<file path="config.mk">
export PLATFORM = asap7
export DESIGN_NAME = tick_scheduler
export DESIGN_NICKNAME = d
export VERILOG_FILES = /design/src/rtl/tick_scheduler.sv
export SDC_FILE = /design/constraint.sdc
export NUM_CORES = 1
export LEC_CHECK = 0
export BUFFER_PORTS_ARGS = -buffer_cell BUFx2_ASAP7_75t_R
export CAP_MARGIN = 30
export CORE_AREA = 1 1 18.1 18.3
export CORNER = BC
export CTS_CLUSTER_DIAMETER = 20
export CTS_CLUSTER_SIZE = 40
export DETAILED_ROUTE_END_ITERATION = 10
export DIE_AREA = 0 0 19.1 19.3
export HOLD_SLACK_MARGIN = 10.0
export PLACE_DENSITY = 0.65
export SLEW_MARGIN = 20
export SYNTH_ARGS = -nofsm -noshare
export SYNTH_HDL_FRONTEND = slang
export SYNTH_SLANG_ARGS = --single-unit
</file>
<file path="constraint.sdc">
# times in ps, capacitances in fF
create_clock -name clk -period 370 [get_ports clk]
set_clock_uncertainty 10 [all_clocks]
set_input_delay 0 -clock clk [delete_from_list [all_inputs] [get_ports clk]]
set_output_delay 0 -clock clk [all_outputs]
set_load 5 [all_outputs]
</file>
<file path="src/rtl/tick_scheduler.sv">
// Multi-channel clock-enable scheduler: per-channel one-cycle ticks at programmable divisors,
// with shadowed divisor updates applied at period boundaries. Optional macro: TICK_SCHED_SYNC_EN.
module tick_scheduler #(
    parameter int N_CH    = 3,
    parameter int DIV_W   = 16,
    parameter int DEF_DIV = 2,
    localparam int CH_W   = (N_CH > 1) ? $clog2(N_CH) : 1
) (
    input  logic              clk,
    input  logic              rst,
    input  logic              cfg_valid,
    output logic              cfg_ready,
    input  logic [CH_W-1:0]   cfg_ch,
    input  logic [DIV_W-1:0]  cfg_div,
    input  logic [N_CH-1:0]   ch_en,
    input  logic              pause,
    output logic [N_CH-1:0]   tick,
    output logic [N_CH-1:0]   pending
`ifdef TICK_SCHED_SYNC_EN
    ,
    input  logic              sync
`endif
);

    typedef enum logic [1:0] {
        CH_OFF      = 2'd0,
        CH_RUN      = 2'd1,
        CH_RUN_PEND = 2'd2
    } ch_state_e;

    localparam logic [DIV_W-1:0] ONE_DIV = DIV_W'(1);
    localparam logic [DIV_W-1:0] DEF_VAL = DIV_W'(DEF_DIV);

    logic [DIV_W-1:0] cnt_q     [N_CH];
    logic [DIV_W-1:0] cnt_d     [N_CH];
    logic [DIV_W-1:0] div_act_q [N_CH];
    logic [DIV_W-1:0] div_act_d [N_CH];
    logic [DIV_W-1:0] div_shd_q [N_CH];
    logic [DIV_W-1:0] div_shd_d [N_CH];
    logic [N_CH-1:0]  pend_q;
    logic [N_CH-1:0]  pend_d;
    logic [N_CH-1:0]  tick_q;
    logic [N_CH-1:0]  tick_d;

    logic [N_CH-1:0]  sel_s;
    logic             accept_s;
    logic             sync_s;
    logic [DIV_W-1:0] cfg_div_s;
    ch_state_e        ch_state_s [N_CH];

`ifdef TICK_SCHED_SYNC_EN
    assign sync_s = sync;
`else
    assign sync_s = 1'b0;
`endif

    // Channel select, handshake and per-channel state decode.
    always_comb begin
        for (int i = 0; i < N_CH; i++) begin
            sel_s[i] = (cfg_ch == CH_W'(i));
            if (!ch_en[i]) begin
                ch_state_s[i] = CH_OFF;
            end else if (pend_q[i]) begin
                ch_state_s[i] = CH_RUN_PEND;
            end else begin
                ch_state_s[i] = CH_RUN;
            end
        end
        // An out-of-range channel matches no select bit, so it is always ready.
        cfg_ready = ~|(sel_s & pend_q);
        accept_s  = cfg_valid && cfg_ready;
        cfg_div_s = (cfg_div == {DIV_W{1'b0}}) ? ONE_DIV : cfg_div;
    end

    // Next-state logic for counters, divisors, pending flags and ticks.
    always_comb begin
        for (int i = 0; i < N_CH; i++) begin
            cnt_d[i]     = cnt_q[i];
            div_act_d[i] = div_act_q[i];
            div_shd_d[i] = div_shd_q[i];
            pend_d[i]    = pend_q[i];
            tick_d[i]    = 1'b0;

            if (sync_s) begin
                cnt_d[i] = {DIV_W{1'b0}};
                if (pend_q[i]) begin
                    div_act_d[i] = div_shd_q[i];
                    pend_d[i]    = 1'b0;
                end else begin
                    div_act_d[i] = div_act_q[i];
                end
            end else if (pause) begin
                tick_d[i] = 1'b0;
            end else begin
                case (ch_state_s[i])
                    CH_OFF: begin
                        // A disabled channel has no period to protect, so apply at once.
                        cnt_d[i] = {DIV_W{1'b0}};
                        if (pend_q[i]) begin
                            div_act_d[i] = div_shd_q[i];
                            pend_d[i]    = 1'b0;
                        end else begin
                            div_act_d[i] = div_act_q[i];
                        end
                    end
                    CH_RUN: begin
                        if (cnt_q[i] == div_act_q[i] - ONE_DIV) begin
                            cnt_d[i]  = {DIV_W{1'b0}};
                            tick_d[i] = 1'b1;
                        end else begin
                            cnt_d[i] = cnt_q[i] + ONE_DIV;
                        end
                    end
                    CH_RUN_PEND: begin
                        if (cnt_q[i] == div_act_q[i] - ONE_DIV) begin
                            cnt_d[i]     = {DIV_W{1'b0}};
                            tick_d[i]    = 1'b1;
                            div_act_d[i] = div_shd_q[i];
                            pend_d[i]    = 1'b0;
                        end else begin
                            cnt_d[i] = cnt_q[i] + ONE_DIV;
                        end
                    end
                    default: begin
                        cnt_d[i] = {DIV_W{1'b0}};
                    end
                endcase
            end

            // Only a non-pending channel can accept, so this never overwrites a queued divisor.
            if (accept_s && sel_s[i]) begin
                div_shd_d[i] = cfg_div_s;
                pend_d[i]    = 1'b1;
            end else begin
                div_shd_d[i] = div_shd_q[i];
            end
        end
    end

    // State registers with asynchronous reset.
    always_ff @(posedge clk or posedge rst) begin
        if (rst) begin
            for (int i = 0; i < N_CH; i++) begin
                cnt_q[i]     <= {DIV_W{1'b0}};
                div_act_q[i] <= DEF_VAL;
                div_shd_q[i] <= DEF_VAL;
            end
            pend_q <= {N_CH{1'b0}};
            tick_q <= {N_CH{1'b0}};
        end else begin
            for (int i = 0; i < N_CH; i++) begin
                cnt_q[i]     <= cnt_d[i];
                div_act_q[i] <= div_act_d[i];
                div_shd_q[i] <= div_shd_d[i];
            end
            pend_q <= pend_d;
            tick_q <= tick_d;
        end
    end

    assign tick    = tick_q;
    assign pending = pend_q;

endmodule

</file>
==> results.ini, run 1 <==
[status]
status = completed

[worst_setup_path]
max_stage_delay_ps = 59
reg2reg_depth = 7
path_depth = 7
cp.arrival_ps = 373
rr_startpoint = div_act_q[1]
cp-start-kind = register
worstPathBufferInverterCount = 0
timing.setup.critical_path_class = reg -> reg
cpMaxStageDelayCell = OR5x1
worstPathRequired_ps = 416
rrSetupSlack_ps = 43
cp_top_family = simple AND/OR/NAND/NOR gates
worstPathCellList = AND4x2 -> AND4x1 -> XNOR2x2 -> AO211x2 -> OR5x1 -> OA211x2 -> AO21x1
crit_path_end_kind = register
path_max_fanout = 14
r2r-end = cnt_q[14]

[synthesis]
yosysWarnings = 1
synth_top_area_frac = 0.4374
seq_area_frac_synth = 0.4374
ys_seq_elements = 150
synth_cell_types = 36
syn_inst = 855
synth_area_leaders = DFFASRHQNx1 44%, OA21x2 5.7%, NAND2x1 5.0%
synth_top_cell_by_area = DFFASRHQNx1
syn_area_sq_um = 130.0
syn_area_per_cell_sq_um = 0.1520

[layout]
num-nets-final = 1212
fillers = 1472
multiInputGateArea_sq_um = 65.58
area_delta_synth_final_pct = 20.94
num_antenna_cells = 0
layout-drive-gt1-share = 0.4050
seqCellArea_sq_um = 56.86

[detailed_routing]
wl_mm = 2.575
via_count = 9170
avgRoutedWirePerCell_microns = 1.942
ant_nets = 0
dr.pass1.iters = 3
vias_per_cell = 6.916
drc = 0
drt_iter0_markers = 233

[clock_network]
cts_tree = built
cts-buffers-inserted = 17
clockRootBuffer = BUFx4
cts.clk_slew.worst_paths_ps = 12
cts.sinks = 150
h-tree-depth = 4
clk_latency_ps = 64
clockBufferDepth = 2
cts_setup_buffers = 0

[sta]
fin_crit_ps = 327.1
tns_ps = 0
rsz0062_at_grt = no
finalMaxSlewViolations = 0
tightestPinTransition_ps = 125.1
max_freq_mhz = 3057
hold_viol = 0
setup_violations = 0
finalWorstSetupSlack_ps = 42.88
slew_headroom = 0.6092
finalCritPeriodShare = 0.8841

[pwr]
p_per_area_mw_per_mm2 = 13400
clkPwrFrac = 0.279
intPower_mw = 1.416
power.leakage_nw = 83.67
ir_drop_v = 0.004619
power.share.switching = 0.3277
p_total_mw = 2.107
p_seq_frac = 0.419
power.net_switching_mw = 0.6903
combPwrFrac = 0.302

[hold_path]
holdPathEnd = div_shd_q[38]
min_from = cfg_div[6]
hold_depth = 7
min_path_type = in -> reg

[place]
gp_congestion = 0.5487
portBuffers = 31
pre_cts_ws_ps = 49.88
dpl.hpwl_mm = 1.702

[job]
cap_viol_max_count = 0

[floorplan]
die_x_microns = 19.10
dieHeight_microns = 19.30
placementRows = 63
dieArea_sq_um = 368.6
io_pins = 32
start_util = 0.4479
core_area_sq_um = 290.3

[grt]
grt_pass1_vias = 8386
grtUsageTotal = 0.08769
overflow = 0
grt_pass1_wl_mm = 4.163
grt_max_degree = 46

-- through the flow --
| step | utilization | std cells | area, sq um | hold WS, ps |
|---|---|---|---|---|
| final | 0.5416 | 1326 | 157.2 | 11.81 |
| after global placement | 0.4812 | 1127 | 139.7 | 3.397 |
| after CTS | 0.5416 | 1326 | 157.2 | 10.67 |
| after floorplan | - | 1004 | 136.5 | -10.67 |
| after detailed placement | 0.4823 | 1128 | 140.0 | 4.048 |
| after global routing | 0.5416 | 1326 | 157.2 | 10.62 |
-- cell usage after synthesis --
library cell,n
DFFASRHQNx1,150
INVx1,81
NAND2x1,74
OA21x2,72
AND3x1,67
XNOR2x2,39
XOR2x2,37
AOI21x1,36
BUFx2,30
OA211x2,28
AND2x2,27
AND4x1,25
AO21x1,24
OAI21x1,21
OR3x1,21
AO211x2,19
OR4x1,17
NOR2x1,13
OR2x2,11
AND5x1,10
BUFx3,9
OR5x1,9
BUFx6f,6
NOR3x1,6
AO32x1,5
AOI211x1,3
AND4x2,2
AND5x2,2
NAND2x2,2
NAND3x1,2
OA31x2,2
AND2x4,1
AO31x2,1
AOI22x1,1
BUFx4f,1
TIEHIx1,1
-- cell families (layout without fill, tap and decap cells) --
logic type / after synthesis / count (layout) / synth area share
other: 1 / 150 / 0.0003365
AOI/OAI and AO/OA: 212 / 212 / 0.1978
xor gates and xnor gates: 76 / 76 / 0.09376
and+or+nand+nor: 289 / 289 / 0.2129
DFF: 150 / 150 / 0.4374
buffers and inverters: 127 / 323 / 0.05776
-- power groups by stage --
stage	clock network, mW	logic, mW	registers (mW)
after floorplan	0	0.563	0.847
after global placement	0	0.566	0.893
after detailed placement	0	0.573	0.893
after CTS	0.594	0.633	0.882
after global routing	0.614	0.663	0.894
final	0.588	0.636	0.882
-- worst reg2reg max path: stages (launching register included) --
cell,delay [ps]
DFFASRHQNx1,53
AND4x2,49
AND4x1,40
XNOR2x2,29
AO211x2,16
OR5x1,59
OA211x2,48
AO21x1,16
-- worst max path at each step --
stage | from | to | slack, ps
after floorplan | div_act_q[1] | div_act_q[0] | 66
after global placement | div_act_q[1] | cnt_q[3] | 54
after detailed placement | div_act_q[1] | cnt_q[3] | 50
after CTS | div_act_q[1] | cnt_q[11] | 46
after global routing | div_act_q[2] | cnt_q[11] | 38
final | div_act_q[1] | cnt_q[14] | 43
-- what timing repair did --
item | in CTS | in global routing
endpoints found under the hold margin | 238 | 0
hold buffers | 166 | 0
endpoints found under the setup margin | 0 | 0
resized for setup | 0 | 0
-- routing by layer --
layer | wire length (microns) | global-route usage | vias to the layer above
M1 | - | - | 3485
M5 | 31 | 0.01552 | 0
M4 | 219 | 0.01958 | 31
M3 | 1268 | 0.1750 | 445
M6 | 0 | 0 | 0
M7 | 0 | 0 | -
M2 | 1056 | 0.2182 | 5209
-- sequential cells by signal, indices dropped and copies added, names as in the netlist --
| name | count |
|---|---|
| tick | 3 |
| div_act_q | 48 |
| cnt_q | 48 |
| pending | 3 |
| div_shd_q | 48 |
-- final cells by class --
| class | count | share of cell area |
|---|---|---|
| Clock buffer | 23 | 0.02754 |
| Clock inverter | 9 | 0.005008 |
| Inverter | 81 | 0.02272 |
| Multi-Input combinational cell | 577 | 0.4171 |
| Sequential cell | 150 | 0.3617 |
| Tap cell | 126 | 0.02337 |
| Tie cell | 150 | 0.04173 |
| Timing Repair Buffer | 210 | 0.1008 |
-- layout by cell type, fill, tap and decap left out, drive strengths merged --
master,instances
BUF,233
DFFASRHQN,150
TIEHI,150
INV,90
NAND2,76
OA21,72
AND3,67
XNOR2,39
XOR2,37
AOI21,36
OA211,28
AND2,28
AND4,27
AO21,24
OR3,21
OAI21,21
AO211,19
OR4,17
NOR2,13
AND5,12
OR2,11
OR5,9
NOR3,6
AO32,5
AOI211,3
NAND3,2
OA31,2
AOI22,1
AO31,1
Power figures use the tool's default switching activity.
==> run 2, diff against run 1 <==
- PLACE_DENSITY: 0.65 -> not set
- clock period: 370 -> 301 ps (I/O delays scaled with it)
==> run 2 against run 1 <==
  * First-iteration DRC count is 0.43% lower
  * Critical path depth up 3
  * Sequential power up 16%
  * Combinational power grew 44%
  * Critical path type unchanged
  * Critical endpoint is now div_act_q[14]
==> results.ini, run 2 (synthesized netlist as in run 1, its figures left out) <==
[status]
status = completed  ; unchanged

[layout]
num_antenna_cells = 0  ; unchanged
finalNonFillerCells = 1365  ; was 1326
area_delta_synth_final_pct = 23.95  ; was 20.94%
layout-drive-gt1-share = 0.4245  ; was 0.4050
reg.largest.list = cnt_q (48), div_act_q (48), div_shd_q (48)  ; unchanged
mostFrequentLayoutCells = 194 x BUFx2, 150 x DFFASRHQNx1, 150 x TIEHIx1  ; was 199 x BUFx2, 150 x DFFASRHQNx1, 150 x TIEHIx1
num-nets-final = 1251  ; was 1212
final_common_cell = BUFx2  ; unchanged

[worst_setup_path]
cp_top_family = compound AO/OA/AOI/OAI gates  ; was simple AND/OR/NAND/NOR gates
cpMaxStageDelayCell = DFFASRHQNx1  ; was OR5x1
cp.arrival_ps = 332  ; was 373 ps
rr_startpoint = div_act_q[2]  ; was div_act_q[1]
rrSetupSlack_ps = 8  ; was 43 ps
worstPathCellList = AND4x2 -> BUFx3 -> AOI211x1 -> OAI21x1 -> AO211x2 -> OR4x1 -> BUFx3 -> AO211x2 -> BUFx2 -> OA21x2  ; was AND4x2 -> AND4x1 -> XNOR2x2 -> AO211x2 -> OR5x1 -> OA211x2 -> AO21x1
reg2reg_depth = 10  ; was 7
cp-start-kind = register  ; unchanged
crit_path_end_kind = register  ; unchanged
path_max_fanout = 18  ; was 14
timing.setup.critical_path_class = reg -> reg  ; unchanged
worstPathBufferInverterCount = 3  ; was 0
r2r-end = div_act_q[14]  ; was cnt_q[14]
worstPathRequired_ps = 339  ; was 416 ps
max_stage_delay_ps = 43  ; was 59 ps

[detailed_routing]
wl_mm = 2.668  ; was 2.575 mm
m2Wirelength_mm = 1.133  ; was 1.056 mm
drt_iter0_markers = 232  ; was 233
wl_m4_microns = 212  ; was 219 microns
avgRoutedWirePerCell_microns = 1.955  ; was 1.942 microns
via_count = 9281  ; was 9170
vias_per_cell = 6.799  ; was 6.916
wl_m3_mm = 1.284  ; was 1.268 mm
dr.pass1.iters = 4  ; was 3
ant_nets = 0  ; unchanged
drc = 0  ; unchanged

[grt]
grt_pass1_vias = 8204  ; was 8386
grt_max_degree = 51  ; was 46
grtUsageTotal = 0.09059  ; was 0.08769
overflow = 0  ; unchanged
grt_pass1_wl_mm = 4.249  ; was 4.163 mm

[floorplan]
dieHeight_microns = 19.30  ; unchanged
io_pins = 32  ; unchanged
core_area_sq_um = 290.3  ; unchanged
placementRows = 63  ; unchanged
die_x_microns = 19.10  ; unchanged
start_util = 0.4479  ; unchanged
dieArea_sq_um = 368.6  ; unchanged

[sta]
setup_violations = 0  ; unchanged
max_freq_mhz = 3408  ; was 3057 MHz
finalMaxSlewViolations = 0  ; unchanged
slew_headroom = 0.4127  ; was 0.6092
hold_viol = 0  ; unchanged
finalCritPeriodShare = 0.9747  ; was 0.8841
rsz0062_at_grt = no  ; unchanged
tns_ps = 0  ; unchanged
finalWorstSetupSlack_ps = 7.601  ; was 42.88 ps
tightestPinTransition_ps = 187.9  ; was 125.1 ps
fin_crit_ps = 293.4  ; was 327.1 ps
hold_ws_ps = 15.86  ; was 11.81 ps

[pwr]
p_per_area_mw_per_mm2 = 16750  ; was 13400 mW/mm^2
ir_drop_v = 0.005979  ; was 0.004619 V
power.leakage_nw = 87.91  ; was 83.67 nW
p_total_mw = 2.699  ; was 2.107 mW

[clock_network]
clockBufferDepth = 2  ; unchanged
cts-buffers-inserted = 17  ; unchanged
cts.sinks = 150  ; unchanged
h-tree-depth = 4  ; unchanged
cts_setup_buffers = 0  ; unchanged
clk_latency_ps = 63  ; was 64 ps
clockRootBuffer = BUFx4  ; unchanged
cts_tree = built  ; unchanged
cts.clk_slew.worst_paths_ps = 13  ; was 12 ps

[place]
gp_congestion = 0.5467  ; was 0.5487
portBuffers = 31  ; unchanged
dpl.cell_count = 1170  ; was 1128
pre_cts_ws_ps = 5.522  ; was 49.88 ps
dpl.hpwl_mm = 1.757  ; was 1.702 mm

[hold_path]
min_from = cfg_div[14]  ; was cfg_div[6]
min_path_type = in -> reg  ; unchanged
holdPathEnd = div_shd_q[14]  ; was div_shd_q[38]
hold_depth = 8  ; was 7

[job]
cap_viol_max_count = 0  ; unchanged

run 2: area by class of cell:
type	count	area, sq um
clock inverters	10	1.196
inverters	81	3.572
clock buffers	22	4.418
repair buffers	249	19.25
well taps	126	3.674
fillers	1488	129.1
tie cells	150	6.561
multi-input cells	577	65.60
flip-flops and latches	150	56.86
run 2: per-layer routing:
metal	up-vias	part of all wire	track usage
M5	0	0.014	0.01822
M3	420	0.48	0.1731
M1	3563	-	-
M7	-	0	0
M2	5264	0.42	0.2328
M6	0	0	0
M4	34	0.079	0.01990
run 2: worst reg2reg max path: stages (launching register included):
cell	delay, ps
DFFASRHQNx1	43
AND4x2	41
BUFx3	23
AOI211x1	15
OAI21x1	16
AO211x2	24
OR4x1	16
BUFx3	32
AO211x2	30
BUFx2	13
OA21x2	15
run 2: how the worst max path moves through the flow:
stage,from,endpoint,slack (ps),cells after the start
6_report,div_act_q[2],div_act_q[14],8,10
5_1_grt,div_act_q[2],div_act_q[14],2,10
4_1_cts,div_act_q[5],cnt_q[14],0.6,8
3_5_place_dp,div_act_q[5],cnt_q[15],6,8
3_3_place_gp,div_act_q[5],cnt_q[11],7,8
2_1_floorplan,div_act_q[2],div_act_q[0],2,10
run 2: power breakdown:
group	internal (mW)	switching (mW)	total, mW
sequential	0.862	0.159	1.02
combinational	0.523	0.394	0.917
clock	0.434	0.328	0.762
run 2: per-stage QoR:
stage          utilization  cell area, sq um
6_report            0.5551             161.1
5_1_grt             0.5551             161.1
4_1_cts             0.5551             161.1
3_5_place_dp        0.4948             143.6
3_3_place_gp        0.4948             143.6
2_1_floorplan            -             136.6
run 2: repair_timing:
action,4_1_cts,5_1_grt
gates resized for setup,0,1
hold buffers,163,0
endpoints found under the setup margin,0,6
hold endpoints to repair,267,0
==> run 3, diff against run 2 <==
- CTS_BUF_LIST: not set -> BUFx8_ASAP7_75t_R
==> run 3 against run 2 <==
  * Combinational power shrank 2%
  * Clock power decreased by 17%
  * Clock-buffer cell count down 3
  * Routed wire length down 0.71%
  * Total power is 5.5% lower
  * Sequential power barely moved
  * Register-to-register slack is essentially flat
  * Fmax shrank 0.36%
  * Global-route usage shrank 0.052 points
==> results.ini, run 3 (synthesized netlist as in run 1, its figures left out) <==
[clock_network]
clk_latency_ps = 50  ; was 63 ps
cts.sinks = 150  ; unchanged
cts_tree = built  ; unchanged
cts.clk_slew.worst_paths_ps = 15  ; was 13 ps
h-tree-depth = 4  ; unchanged
clockRootBuffer = BUFx8  ; was BUFx4
cts-buffers-inserted = 17  ; unchanged
cts_setup_buffers = 0  ; unchanged
clockBufferDepth = 2  ; unchanged

[floorplan]
core_area_sq_um = 290.3  ; unchanged
io_pins = 32  ; unchanged
placementRows = 63  ; unchanged
dieArea_sq_um = 368.6  ; unchanged
dieHeight_microns = 19.30  ; unchanged
start_util = 0.4479  ; unchanged
die_x_microns = 19.10  ; unchanged

[worst_setup_path]
cp-endpoint = pending[2]  ; was div_act_q[14]
reg2reg_depth = 11  ; was 10
worstPathRequired_ps = 336  ; was 339 ps
path_max_fanout = 18  ; unchanged
timing.setup.critical_path_class = reg -> reg  ; unchanged
cp.arrival_ps = 329  ; was 332 ps
crit_path_end_kind = register  ; unchanged
r2r-end = pending[2]  ; was div_act_q[14]
rrSetupSlack_ps = 7  ; was 8 ps
rr_startpoint = div_act_q[2]  ; unchanged
cp-start-kind = register  ; unchanged
cp-startpoint = div_act_q[2]  ; unchanged

[pwr]
ir_drop_v = 0.006920  ; was 0.005979 V
clkPwrFrac = 0.247  ; was 0.282
p_seq_frac = 0.400  ; was 0.378
power.share.switching = 0.3396  ; was 0.3263
intPower_mw = 1.685  ; was 1.819 mW
p_per_area_mw_per_mm2 = 16180  ; was 16750 mW/mm^2
combPwrFrac = 0.354  ; was 0.340
power.net_switching_mw = 0.8664  ; was 0.8808 mW
power.leakage_nw = 85.06  ; was 87.91 nW

[sta]
fin_crit_ps = 294.5  ; was 293.4 ps
rsz0062_at_grt = no  ; unchanged
finalMaxSlewViolations = 0  ; unchanged
hold_viol = 0  ; unchanged
tns_ps = 0  ; unchanged
finalWorstSetupSlack_ps = 6.531  ; was 7.601 ps
setup_violations = 0  ; unchanged
finalCritPeriodShare = 0.9783  ; was 0.9747
slew_headroom = 0.4797  ; was 0.4127
tightestPinTransition_ps = 166.5  ; was 187.9 ps
max_freq_mhz = 3396  ; was 3408 MHz

[grt]
grt_pass1_wl_mm = 4.211  ; was 4.249 mm
grtUsageTotal = 0.09007  ; was 0.09059
overflow = 0  ; unchanged
grt_pass1_vias = 8133  ; was 8204
grt_max_degree = 46  ; was 51

[detailed_routing]
vias_per_cell = 6.769  ; was 6.799
wl_mm = 2.649  ; was 2.668 mm
drc = 0  ; unchanged
ant_nets = 0  ; unchanged
via_count = 9010  ; was 9281
dr.pass1.iters = 4  ; unchanged
avgRoutedWirePerCell_microns = 1.990  ; was 1.955 microns
drt_iter0_markers = 190  ; was 232

[layout]
layout-drive-gt1-share = 0.4083  ; was 0.4245
reg.largest.list = cnt_q (48), div_act_q (48), div_shd_q (48)  ; unchanged
fin_util = 0.5434  ; was 0.5551
num_antenna_cells = 0  ; unchanged
final_common_cell = BUFx2  ; unchanged
area_delta_synth_final_pct = 21.33  ; was 23.95%
mostFrequentLayoutCells = 160 x BUFx2, 150 x DFFASRHQNx1, 150 x TIEHIx1  ; was 194 x BUFx2, 150 x DFFASRHQNx1, 150 x TIEHIx1
num-nets-final = 1217  ; was 1251
fillers = 1501  ; was 1488

[hold_path]
min_path_type = in -> reg  ; unchanged
min_from = ch_en[0]  ; was cfg_div[14]

[place]
gp_congestion = 0.5467  ; unchanged
pre_cts_ws_ps = 5.522  ; unchanged
dpl.hpwl_mm = 1.757  ; unchanged
portBuffers = 31  ; unchanged

[job]
cap_viol_max_count = 0  ; unchanged

[status]
status = completed  ; unchanged

[run 3: changes by cell type in the layout (fill, tap and decap cells not counted)]
cell,delta
BUFx4,-1
BUFx2,-34
INVx2,+3
BUFx12,-3
BUFx8,+17
BUFx10,-16
[run 3: how the worst min path moves through the flow]
stage               to  cells past startpoint
3_5_place_dp   tick[1]                      2
5_1_grt        tick[0]                      7
3_3_place_gp   tick[1]                      2
2_1_floorplan  tick[1]                      1
4_1_cts        tick[0]                      7
6_report       tick[0]                      7
[run 3: timing repair]
item,4_1_cts,5_1_grt
endpoints found under the hold margin,168,0
resized for setup,0,1
endpoints found under the setup margin,0,6
hold buffers,129,0
[run 3: per-stage QoR]
stage | cell area (sq um) | hold WS [ps] | cells | power, mW
floorplan | 136.6 | -10.67 | 1004 | 1.734
global placement | 143.6 | 3.265 | 1170 | 1.873
detailed placement | 143.6 | 2.917 | 1170 | 1.878
CTS | 157.7 | 10.07 | 1331 | 2.556
global route | 157.7 | 11.49 | 1331 | 2.631
finish | 157.7 | 12.62 | 1331 | 2.551
[run 3: worst max-delay path: stages (launching register included)]
cell,delay [ps]
DFFASRHQNx1,43
AND4x2,41
BUFx3,21
AOI21x1,8
OR4x1,31
AO211x2,18
OR4x1,30
BUFx3,31
AOI21x1,13
BUFx2,15
OAI21x1,6
BUFx2,15
[run 3: routing by layer]
layer	global-route usage	wire length [microns]
M2	0.2261	1116
M3	0.1771	1300
M4	0.01969	194
M5	0.01754	37
M6	0	0
M7	0	0
[run 3: power groups by stage]
stage	sequential [mW]	clock (mW)	combinational, mW
2_1_floorplan	1.04	0	0.692
3_3_place_gp	1.04	0	0.837
3_5_place_dp	1.04	0	0.842
4_1_cts	1.02	0.634	0.901
5_1_grt	1.03	0.657	0.941
6_report	1.02	0.629	0.903
[run 3: final cells by class]
cell class | instances | area, sq um | area share
Multi-Input combinational cell | 577 | 65.60 | 0.4159
Inverter | 81 | 3.572 | 0.02265
Sequential cell | 150 | 56.86 | 0.3605
Clock inverter | 13 | 1.371 | 0.008689
Timing Repair Buffer | 215 | 16.77 | 0.1063
Tap cell | 126 | 3.674 | 0.02329
Tie cell | 150 | 6.561 | 0.04160
Clock buffer | 19 | 3.324 | 0.02108
